===== src/rtl/axis_frame_sequencer_pkg.sv =====
// Shared types and constants for the frame sequencer slice.
//   in_pixel_t   : 3 x 8-bit pixel carried on the stream
//   seq_state_t  : sequencer FSM encoding (visible to benches)
//   cfg_valid()  : run configuration legality check
package axis_frame_sequencer_pkg;

    localparam int unsigned PIX_W = 24;
    localparam int unsigned MAX_W = 4096;
    localparam int unsigned MAX_H = 4096;
    localparam int unsigned DIM_W = 13;
    localparam int unsigned FRM_W = 16;

    typedef struct packed {
        logic [7:0] ch2;
        logic [7:0] ch1;
        logic [7:0] ch0;
    } in_pixel_t;

    typedef enum logic [1:0] {
        IDLE  = 2'd0,
        RUN   = 2'd1,
        FLUSH = 2'd2,
        DONE  = 2'd3
    } seq_state_t;

    // A run needs a non-empty raster inside the supported size and at least one frame.
    function automatic logic cfg_valid(
        input logic [DIM_W-1:0] w,
        input logic [DIM_W-1:0] h,
        input logic [FRM_W-1:0] f
    );
        return (w != '0) && (w <= DIM_W'(MAX_W)) &&
               (h != '0) && (h <= DIM_W'(MAX_H)) &&
               (f != '0);
    endfunction

endpackage


===== src/rtl/axis_frame_sequencer_if.sv =====
// AXI4-Stream pixel bundle.
//   tdata  : pixel payload
//   tvalid : source has a beat
//   tready : sink takes the beat
//   tuser  : start of frame
//   tlast  : end of line
// master drives payload/valid/user/last; slave is the pixel-input view
// and only uses data/valid/ready.
interface axis_frame_sequencer_if;

    axis_frame_sequencer_pkg::in_pixel_t tdata;
    logic                                tvalid;
    logic                                tready;
    logic                                tuser;
    logic                                tlast;

    modport master (
        output tdata,
        output tvalid,
        output tuser,
        output tlast,
        input  tready
    );

    modport slave (
        input  tdata,
        input  tvalid,
        output tready
    );

endinterface


===== src/rtl/axis_frame_sequencer_raster.sv =====
// Raster position tracker for the frame sequencer.
//   clk, rst_n      : clock, synchronous active-low reset
//   clr             : restart position and frame statistics for a new run
//   acc             : one pixel accepted this cycle
//   cfg_w/h/f       : latched raster width, height and frame count
//   sof_c/eol_c     : current position is first pixel of frame / last of line
//   eof_c           : current position is last pixel of frame
//   last_frame_c    : current frame is the final one of the run
//   frames_done     : completed frames since the last clr
module axis_raster_counter
    import axis_frame_sequencer_pkg::*;
(
    input  logic             clk,
    input  logic             rst_n,
    input  logic             clr,
    input  logic             acc,
    input  logic [DIM_W-1:0] cfg_w,
    input  logic [DIM_W-1:0] cfg_h,
    input  logic [FRM_W-1:0] cfg_f,
    output logic             sof_c,
    output logic             eol_c,
    output logic             eof_c,
    output logic             last_frame_c,
    output logic [FRM_W-1:0] frames_done
);

    logic [DIM_W-1:0] x_q;
    logic [DIM_W-1:0] y_q;
    logic [FRM_W-1:0] frm_q;

    // Position flags describe the pixel that the next accept will carry.
    assign sof_c        = (x_q == '0) && (y_q == '0);
    assign eol_c        = (x_q == cfg_w - DIM_W'(1));
    assign eof_c        = eol_c && (y_q == cfg_h - DIM_W'(1));
    assign last_frame_c = (frm_q == cfg_f - FRM_W'(1));

    // x/y/frame counters advance only on accepted beats.
    always_ff @(posedge clk) begin
        if (!rst_n || clr) begin
            x_q         <= '0;
            y_q         <= '0;
            frm_q       <= '0;
            frames_done <= '0;
        end else if (acc) begin
            if (eol_c) begin
                x_q <= '0;
                if (eof_c) begin
                    y_q         <= '0;
                    frm_q       <= frm_q + FRM_W'(1);
                    frames_done <= frames_done + FRM_W'(1);
                end else begin
                    y_q <= y_q + DIM_W'(1);
                end
            end else begin
                x_q <= x_q + DIM_W'(1);
            end
        end
    end

endmodule


===== src/rtl/axis_frame_sequencer.sv =====
// Frame sequencer for the image-processing pixel path: runs cfg_frames
// frames of cfg_width x cfg_height pixels per start, tagging SOF/EOL,
// through a single registered output stage.
//   aclk, aresetn          : clock, synchronous active-low reset
//   cfg_width/height/frames: run configuration, sampled on a valid start
//   start                  : single-cycle run request (honoured in IDLE only)
//   busy                   : run in progress (RUN or FLUSH)
//   done                   : one-cycle pulse when the run has fully drained
//   err_cfg                : one-cycle pulse when a start is rejected
//   frames_done            : frames fully accepted in the current/last run
//   s_axis                 : pixel input stream
//   m_axis                 : pixel output stream with tuser=SOF, tlast=EOL
module axis_frame_sequencer
    import axis_frame_sequencer_pkg::*;
(
    input  logic                          aclk,
    input  logic                          aresetn,
    input  logic [DIM_W-1:0]              cfg_width,
    input  logic [DIM_W-1:0]              cfg_height,
    input  logic [FRM_W-1:0]              cfg_frames,
    input  logic                          start,
    output logic                          busy,
    output logic                          done,
    output logic                          err_cfg,
    output logic [FRM_W-1:0]              frames_done,
    axis_frame_sequencer_if.slave         s_axis,
    axis_frame_sequencer_if.master        m_axis
);

    seq_state_t       state_q;
    seq_state_t       state_nxt;
    logic             cfg_load_c;
    logic             err_nxt;

    logic [DIM_W-1:0] cfg_w_q;
    logic [DIM_W-1:0] cfg_h_q;
    logic [FRM_W-1:0] cfg_f_q;

    in_pixel_t        m_tdata_q;
    logic             m_tvalid_q;
    logic             m_tuser_q;
    logic             m_tlast_q;

    logic             s_tready_c;
    logic             acc_c;
    logic             sof_c;
    logic             eol_c;
    logic             eof_c;
    logic             last_frame_c;

    // Take a pixel only while running and the output stage can hold it.
    assign s_tready_c   = (state_q == RUN) && (!m_tvalid_q || m_axis.tready);
    assign acc_c        = s_axis.tvalid && s_tready_c;
    assign s_axis.tready = s_tready_c;

    assign m_axis.tdata  = m_tdata_q;
    assign m_axis.tvalid = m_tvalid_q;
    assign m_axis.tuser  = m_tuser_q;
    assign m_axis.tlast  = m_tlast_q;

    axis_raster_counter u_raster (
        .clk          (aclk),
        .rst_n        (aresetn),
        .clr          (cfg_load_c),
        .acc          (acc_c),
        .cfg_w        (cfg_w_q),
        .cfg_h        (cfg_h_q),
        .cfg_f        (cfg_f_q),
        .sof_c        (sof_c),
        .eol_c        (eol_c),
        .eof_c        (eof_c),
        .last_frame_c (last_frame_c),
        .frames_done  (frames_done)
    );

    // State register plus status outputs registered from the next state.
    always_ff @(posedge aclk) begin
        if (!aresetn) begin
            state_q <= IDLE;
            busy    <= 1'b0;
            done    <= 1'b0;
            err_cfg <= 1'b0;
        end else begin
            state_q <= state_nxt;
            busy    <= (state_nxt == RUN) || (state_nxt == FLUSH);
            done    <= (state_nxt == DONE);
            err_cfg <= err_nxt;
        end
    end

    // Next-state logic.
    always_comb begin
        state_nxt  = state_q;
        cfg_load_c = 1'b0;
        err_nxt    = 1'b0;
        case (state_q)
            IDLE: begin
                if (start) begin
                    if (cfg_valid(cfg_width, cfg_height, cfg_frames)) begin
                        state_nxt  = RUN;
                        cfg_load_c = 1'b1;
                    end else begin
                        err_nxt = 1'b1;
                    end
                end
            end
            RUN: begin
                if (acc_c && eof_c && last_frame_c) begin
                    state_nxt = FLUSH;
                end
            end
            FLUSH: begin
                // Wait for the final beat to leave the output stage.
                if (!m_tvalid_q || m_axis.tready) begin
                    state_nxt = DONE;
                end
            end
            DONE: begin
                state_nxt = IDLE;
            end
            default: begin
                state_nxt = IDLE;
            end
        endcase
    end

    // Run configuration is frozen at the accepted start.
    always_ff @(posedge aclk) begin
        if (!aresetn) begin
            cfg_w_q <= '0;
            cfg_h_q <= '0;
            cfg_f_q <= '0;
        end else if (cfg_load_c) begin
            cfg_w_q <= cfg_width;
            cfg_h_q <= cfg_height;
            cfg_f_q <= cfg_frames;
        end
    end

    // Output stage: a new accept overwrites a draining beat without a bubble;
    // contents hold while stalled.
    always_ff @(posedge aclk) begin
        if (!aresetn) begin
            m_tdata_q  <= '0;
            m_tvalid_q <= 1'b0;
            m_tuser_q  <= 1'b0;
            m_tlast_q  <= 1'b0;
        end else if (acc_c) begin
            m_tdata_q  <= s_axis.tdata;
            m_tvalid_q <= 1'b1;
            m_tuser_q  <= sof_c;
            m_tlast_q  <= eol_c;
        end else if (m_axis.tready) begin
            m_tvalid_q <= 1'b0;
        end
    end

endmodule


===== src/flat_wrapper.sv =====
// flat-port wrapper written by rule: the top's interface ports become plain ports
module axis_frame_sequencer_flat import axis_frame_sequencer_pkg::*;
  (aclk, aresetn, cfg_width, cfg_height, cfg_frames, start, busy, done, err_cfg, frames_done, s_axis_tdata, s_axis_tvalid, s_axis_tready, m_axis_tdata, m_axis_tvalid, m_axis_tuser, m_axis_tlast, m_axis_tready);
  axis_frame_sequencer_if s_axis_i ();
  axis_frame_sequencer_if m_axis_i ();
  input  logic aclk;
  input  logic aresetn;
  input  logic [DIM_W-1:0] cfg_width;
  input  logic [DIM_W-1:0] cfg_height;
  input  logic [FRM_W-1:0] cfg_frames;
  input  logic start;
  output logic busy;
  output logic done;
  output logic err_cfg;
  output logic [FRM_W-1:0] frames_done;
  input wire logic [$bits(s_axis_i.tdata)-1:0] s_axis_tdata;
  input wire logic [$bits(s_axis_i.tvalid)-1:0] s_axis_tvalid;
  output wire logic [$bits(s_axis_i.tready)-1:0] s_axis_tready;
  output wire logic [$bits(m_axis_i.tdata)-1:0] m_axis_tdata;
  output wire logic [$bits(m_axis_i.tvalid)-1:0] m_axis_tvalid;
  output wire logic [$bits(m_axis_i.tuser)-1:0] m_axis_tuser;
  output wire logic [$bits(m_axis_i.tlast)-1:0] m_axis_tlast;
  input wire logic [$bits(m_axis_i.tready)-1:0] m_axis_tready;
  assign s_axis_i.tdata = s_axis_tdata;
  assign s_axis_i.tvalid = s_axis_tvalid;
  assign s_axis_tready = s_axis_i.tready;
  assign m_axis_tdata = m_axis_i.tdata;
  assign m_axis_tvalid = m_axis_i.tvalid;
  assign m_axis_tuser = m_axis_i.tuser;
  assign m_axis_tlast = m_axis_i.tlast;
  assign m_axis_i.tready = m_axis_tready;
  axis_frame_sequencer u_core (.aclk(aclk), .aresetn(aresetn), .cfg_width(cfg_width), .cfg_height(cfg_height), .cfg_frames(cfg_frames), .start(start), .busy(busy), .done(done), .err_cfg(err_cfg), .frames_done(frames_done), .s_axis(s_axis_i), .m_axis(m_axis_i));
endmodule

===== config.mk =====
export PLATFORM = ihp-sg13g2
export DESIGN_NAME = axis_frame_sequencer_flat
export DESIGN_NICKNAME = d
export VERILOG_FILES = /design/src/rtl/axis_frame_sequencer_pkg.sv /design/src/rtl/axis_frame_sequencer_if.sv /design/src/rtl/axis_frame_sequencer_raster.sv /design/src/rtl/axis_frame_sequencer.sv /design/src/flat_wrapper.sv
export SDC_FILE = /design/constraint.sdc
export NUM_CORES = 1
export LEC_CHECK = 0
export BUFFER_PORTS_ARGS = -buffer_cell sg13g2_buf_4
export CAP_MARGIN = 20
export CORE_ASPECT_RATIO = 1.25
export CORE_MARGIN = 24
export CORE_UTILIZATION = 50
export DETAILED_ROUTE_END_ITERATION = 7
export PLACE_DENSITY_LB_ADDON = 0.2
export RECOVER_POWER = 100
export SYNTH_ARGS = -nofsm -noshare
export SYNTH_HDL_FRONTEND = slang
export SYNTH_HIERARCHICAL = 1
export SYNTH_SLANG_ARGS = --single-unit

===== constraint.sdc =====
create_clock -name aclk -period 5.14 [get_ports aclk]
set_clock_uncertainty 0.15 [all_clocks]
set_input_delay 1.028 -clock aclk [delete_from_list [all_inputs] [get_ports aclk]]
set_output_delay 1.028 -clock aclk [all_outputs]
set_load 0.005 [all_outputs]

==> summary.txt, run 1 <==
outcome - finished, violations left
failing checks - fanout limit
antenna fix cells - 0
Tcrit/Tclk final - 62.5%
TritonCTS Buffers - 49
first-pass GRT wire length - 47900 um
worst vdd ir - 3.83 mV
Synth area leader - dfrbpq_1
startpoint types - input port
synth warn - 5
cts repair resizes - 0
PwrDens - 151 nW/um^2
initial cell density of the core - 51.1%
core region area - 30400 um^2
Setup Buffers After CTS - 0
vias after detailed routing - 7252
RSZ-0062 raised after global routing - no
r2r worst-path depth - 9
f_max - 0.311 GHz
MaxCap Viol Count - 0
Final nets - 1323
Post-synth top cells - dfrbpq_1, and2_1, mux2_1, nor2_1, nand3_1
hold path depth - 2
Reg clk slew, reported paths - 0.02 ns
Worst Tran Pin Value - 0.529 ns
total negative slack - 0 ns
Via density - 5.78
Congestion Overflow GR - 0
max-fanout violation count - 1
CP Capture Type - flop
Site Rows - 51
Critical Path Fanout Max - 8
Arrival @ worst endpoint - 3.31 ns
initial antenna violation count - 0
Max H-tree Level - 5
TAP cells - 0
Placed Instances - 1201
Iteration-0 DRC Markers - 360
largest net degree at the start of global routing - 17
WS Path Type - in2reg
Filler Cell Count - 1610
synth top area cells - dfrbpq_1, mux2_1, and2_1
IO buf count - 117
count leader, synth - dfrbpq_1
Die W - 206 um
final worst path period need - 3.21 ns
Crit Reg-Reg Startpoint - u_core/cfg_w_q[4]
post-route insts no fill - 1254
Worst Hold End - u_core/m_axis.tdata[21]
Synth cell types - 35
detailed-router iteration count before antenna repair - 4
min-delay worst type - reg2reg
Global Route Usage Sum - 8.12%
hpwl dp - 24000 um
CTS tree - built
Clock Sink Count - 132
# setup viols final - 0
Final Hold Fails - 0
Die H - 245 um
setup slack, reg-to-reg - 2.45 ns
Lkg Pwr - 800 nW
WP data required - 5.24 ns
leading register cell type out of synthesis - dfrbpq_1
share of cells above drive strength 1 - 11.9%
DR DRC count - 0
Hold Crit Start - u_core/m_axis.tdata[21]
max-slew violation count - 0
GP Congestion - 0.534
io pins - 118
area delta synth->final - 23.8%
Mapped Cells - 968
Rel. slew slack - 78.9%
Synth top area share - 41.7%
Die ar. - 50300 um^2
synthesized area - 15500 um^2
post-synthesis register bit count - 132
Syn Area/Cell - 16.0 um^2
clock latency on the worst-skew pair - 0.37 ns
sequential fraction of the synthesis area - 41.7%
root buf cell - buf_8
# hold bufs at CTS - 0
post-route ant nets - 0
clock buffer depth - 3
average wire per cell in the routed design - 24.4 um
worst r2r dst - u_core/u_raster/frm_q[7]
final wirelength - 30600 um
vias in the first global route - 7343
[worst max path at each step]
stage / end / from / depth (start not counted) / slack [ns]
floorplan: u_core/u_raster/x_q[12] / m_axis_tready / 13 / 2.21
global route: u_core/u_raster/frames_done[14] / cfg_height[3] / 13 / 1.80
detailed placement: u_core/u_raster/frames_done[14] / cfg_height[3] / 13 / 1.71
global placement: u_core/u_raster/frames_done[3] / cfg_height[3] / 13 / 1.79
CTS: u_core/u_raster/frames_done[14] / cfg_height[3] / 13 / 2.10
finish: u_core/u_raster/frames_done[14] / cfg_height[3] / 13 / 1.93
[power breakdown]
part / internal (W) / switching (W) / total, W
logic: 0.0000870 / 0.0000918 / 0.000179
registers: 0.00142 / 0.0000116 / 0.00143
clock network: 0.000923 / 0.000380 / 0.00130
[per-stage QoR]
step / instance area (um^2) / utilization, % / setup WS (ns) / total power, W / hold WS (ns)
finish: 19200 / 63.3 / 1.93 / 0.00291 / 0.142
global route: 19200 / 63.3 / 1.80 / 0.00300 / 0.157
CTS: 19300 / 63.6 / 2.10 / 0.00292 / 0.150
detailed placement: 17800 / 58.6 / 1.71 / 0.00162 / 0.143
global placement: 17800 / 58.6 / 1.79 / 0.00161 / 0.139
floorplan: 16500 / - / 2.21 / 0.00155 / 0.135
[critical path, stage by stage]
cell	delay, ns
dlygate4sd2_1	0.20
nor4_1	0.38
nand3_1	0.17
xor2_1	0.13
nand4_1	0.26
inv_4	0.09
nand2b_1	0.14
buf_1	0.18
buf_1	0.19
buf_1	0.18
buf_1	0.19
nor2_1	0.06
mux2_1	0.12
[flip-flops by register name, indices dropped and copies added, names as in the netlist]
name / flops
u_core/busy: 1
u_core/state_q: 2
u_core/cfg_w_q: 13
u_core/err_cfg: 1
u_core/u_raster/x_q: 13
u_core/m_axis.tuser: 1
u_core/m_axis.tdata: 24
u_core/cfg_h_q: 13
u_core/m_axis.tvalid: 1
u_core/u_raster/frm_q: 16
u_core/u_raster/y_q: 13
u_core/cfg_f_q: 16
u_core/m_axis.tlast: 1
u_core/u_raster/frames_done: 16
u_core/done: 1
[layout by cell type (no fill, tap or decap), types with 7 or more instances in the layout]
cell type,instances
nand2b_1,8
xor2_1,17
dfrbpq_1,132
nor3_1,31
and2_1,125
xnor2_1,27
nor2_1,70
o21ai_1,13
buf_4,67
a21oi_1,58
or4_1,8
nand2_1,56
dlygate4sd2_1,41
nor4_2,23
mux2_1,78
buf_8,33
nand3_1,66
or3_1,7
and3_1,9
buf_1,83
nand3b_1,8
nand4_1,20
inv_1,29
a22oi_1,24
nor4_1,29
buf_16,16
nor2b_1,20
tiehi,132
[cell type report]
class,count,area (um^2),share of cell area [%]
repair buffers,191,2170,11.3
clock inverters,4,21.8,0.113
flip-flops and latches,132,6470,33.7
clock buffers,49,1500,7.83
multi-input cells,720,7940,41.3
inverters,26,147,0.765
tie cells,132,958,4.99
[per-layer routing]
metal   GRT usage, %  wire length, um
Metal3          12.0            12300
Metal2          21.3            17500
Metal4        0.0772              762
Metal5             0                4
[cells by family after synthesis]
group                  after synthesis  synth area share (%)
AO/OA/AOI/OAI                      103                  6.54
buffers and inverters              114                  6.75
AND/OR/NAND/NOR                    492                  31.3
multiplexers                        81                  9.51
flip-flops                         132                  41.7
XOR/XNOR                            44                  4.12
other                                2                0.0936
(Power assumes the default switching activity.)
==> inputs of run 2 (changes only) <==
Settings changed: ABC_AREA set to 1.
Clock period 5.14 ns to 2.8 ns, I/O delays scaled along.
==> summary.txt, run 2 <==
DR DRC count - 0 (unchanged)
share of cells above drive strength 1 - 9.93% (was 11.9%)
first-pass GRT wire length - 49600 um (was 47900 um)
Max H-tree Level - 5 (unchanged)
CP Buf/Inv Count - 3 (was 6)
count leader, synth - nand2_1 (was dfrbpq_1)
vias in the first global route - 7974 (was 7343)
Critical Path Fanout Max - 7 (was 8)
Post-synth top cells - nand2_1, nor2_1, inv_1, dfrbpq_1, nand3_1 (was dfrbpq_1, and2_1, mux2_1, nor2_1, nand3_1)
most common cell after layout, fill and taps aside - nand2_1
synth warn - 5 (unchanged)
Rel. slew slack - 84.9% (was 78.9%)
initial cell density of the core - 51.0% (was 51.1%)
TAP cells - 0 (unchanged)
post-route ant nets - 0 (unchanged)
MaxCap Viol Count - 0 (unchanged)
Die H - 244 um (was 245 um)
Die ar. - 50200 um^2 (was 50300 um^2)
average wire per cell in the routed design - 20.3 um (was 24.4 um)
PwrDens - 281 nW/um^2 (was 151 nW/um^2)
detailed-router iteration count before antenna repair - 4 (unchanged)
max reg flops - 24 (unchanged)
Iteration-0 DRC Markers - 362 (was 360)
Clock Sink Count - 132 (unchanged)
slowest cell delay on critical path - 0.21 ns (was 0.38 ns)
CP delay by family, top - simple AND/OR/NAND/NOR gates (was buffers and inverters)
IO buf count - 117 (unchanged)
sequential fraction of the synthesis area - 41.9% (was 41.7%)
vias after detailed routing - 7953 (was 7252)
CP cell instances - nor2_2 > nand4_1 > nor3_2 > nand4_1 > nor2_1 > nand2_2 > nand2_1 > xnor2_1 > nor2b_2 > buf_1 > buf_1 > buf_1 > nand3_1 > nand2_1 > nand2_1 > nor2_1 (was dlygate4sd2_1 > nor4_1 > nand3_1 > xor2_1 > nand4_1 > inv_4 > nand2b_1 > buf_1 > buf_1 > buf_1 > buf_1 > nor2_1 > mux2_1)
post-synthesis register bit count - 132 (unchanged)
WS Path Type - reg2reg (was in2reg)
Synth cell types - 29 (was 35)
Reg clk slew, reported paths - 0.02 ns (about the same)
f_max - 0.390 GHz
Global Route Usage Sum - 8.49% (was 8.12%)
CP Capture Type - flop (unchanged)
Final Hold Fails - 0 (unchanged)
outcome - finished, violations left (unchanged)
min-delay worst type - reg2reg (unchanged)
Slowest cell on crit path - dfrbpq_1 (was nor4_1)
worst vdd ir - 8.18 mV (was 3.83 mV)
final worst path period need - 2.57 ns
WP data required - 2.88 ns (was 5.24 ns)
core region area - 30300 um^2 (was 30400 um^2)
Synth area leader - dfrbpq_1 (unchanged)
# hold bufs at CTS - 0 (unchanged)
synth top area cells - dfrbpq_1, nand2_1, nor2_1 (was dfrbpq_1, mux2_1, and2_1)
hpwl dp - 24700 um (was 24000 um)
Arrival @ worst endpoint - 2.65 ns (was 3.31 ns)
Congestion Overflow GR - 0 (unchanged)
Via density - 5.19 (was 5.78)
max-fanout violation count - 1 (unchanged)
Final nets - 1600 (was 1323)
most frequent cells in the layout - nand2_1, nor2_1, inv_1, dfrbpq_1, tiehi (was dfrbpq_1, tiehi, and2_1, buf_1, mux2_1)
startpoint types - flop (was input port)
final wirelength - 31000 um (was 30600 um)
root buf cell - buf_8 (unchanged)
Die W - 205 um (was 206 um)
Worst Tran Pin Value - 0.378 ns (was 0.529 ns)
antenna fix cells - 0 (unchanged)
max-slew violation count - 0 (unchanged)
WHS - 0.133 ns (was 0.142 ns)
Design Power - 0.00552 W (was 0.00291 W)
clock buffer depth - 3 (unchanged)
CTS tree - built (unchanged)
TritonCTS Buffers - 49 (unchanged)
GP Congestion - 0.583 (was 0.534)
initial antenna violation count - 0 (unchanged)
failing checks - fanout limit (unchanged)
leading register cell type out of synthesis - dfrbpq_1 (unchanged)
final core utilization - 65.0% (was 63.3%)
Synth top area share - 41.9% (was 41.7%)
synthesized area - 15400 um^2 (was 15500 um^2)
Mapped Cells - 1202 (was 968)
largest net degree at the start of global routing - 17 (unchanged)
Tcrit/Tclk final - 91.6%
Site Rows - 51 (unchanged)
Syn Area/Cell - 12.8 um^2 (was 16.0 um^2)
area delta synth->final - 27.3% (was 23.8%)
# setup viols final - 0 (unchanged)
Lkg Pwr - 749 nW (was 800 nW)
io pins - 118 (unchanged)
clock latency on the worst-skew pair - 0.38 ns (was 0.37 ns)
==> run 2: changes by cell type after synthesis, moves of 43 or more <==
cell,previous run,this run
and2_1,125,4
inv_1,25,154
mux2_1,78,0
nand2_1,56,245
nand4_1,20,63
nor2_1,70,193
==> run 2: path summary, 6_finish.rpt <==
| path | slack [ns] | startpoint | end | cells after the start |
|---|---|---|---|---|
| max | 0.23 | u_core/cfg_w_q[1] | u_core/u_raster/frm_q[10] | 16 |
| min reg2reg | 0.13 | u_core/m_axis.tdata[9] | u_core/m_axis.tdata[9] | 2 |
| min | 0.13 | u_core/m_axis.tdata[9] | u_core/m_axis.tdata[9] | 2 |
| max reg2reg | 0.23 | u_core/cfg_w_q[1] | u_core/u_raster/frm_q[10] | 16 |
==> run 2: through the flow <==
stage	instances	setup TNS, ns	worst slack (ns)	instance area [um^2]
2_1_floorplan	1332	0	0.547	16400
3_3_place_gp	1466	0	0.251	18100
3_5_place_dp	1466	0	0.194	18100
4_1_cts	1519	0	0.172	19600
5_1_grt	1531	-0.0490	-0.0243	19700
6_report	1531	0	0.234	19700
==> run 2: where the power goes <==
part           internal [W]  total [W]  switching [W]
combinational      0.000203   0.000469       0.000265
sequential          0.00262    0.00264      0.0000267
clock               0.00170    0.00241       0.000710
==> run 2: logic make-up (layout without fill, tap and decap cells) <==
logic type / Yosys count / count (layout) / synth area share [%]
compound gates: 82 / 82 / 4.83
xor+xnor: 67 / 67 / 6.30
buf+inv: 210 / 409 / 8.79
flops: 132 / 132 / 41.9
other cells: 2 / 132 / 0.0940
simple gates: 709 / 709 / 38.1
==> run 2: final cells by class <==
cell class | count | area (um^2)
clock buffer | 49 | 1500
clock inverter | 4 | 21.8
inverter | 155 | 844
timing repair buffer | 201 | 2290
fill | 1664 | 10600
multi-input combinational | 858 | 7570
sequential | 132 | 6470
tie | 132 | 958
==> run 2: layer usage <==
metal | GRT usage (%) | vias to the layer above | routed length [um]
Metal1 | - | 4411 | -
Metal2 | 20.7 | 3419 | 15800
Metal4 | 0 | 0 | 863
Metal5 | 0 | - | 0
Metal3 | 14.0 | 123 | 14400
==> run 2: timing repair <==
action | 4_1_cts | 5_1_grt
setup buffers | 0 | 12
gates resized for setup | 0 | 4
endpoints found under the setup margin | 0 | 41
==> run 2: tightest hold or removal path: cells and delay by family, from the launching register on <==
kind                   cells  cell delay (ns)
AOI/OAI and AO/OA          1             0.05
buffers and inverters      1             0.03
DFF                        1             0.17
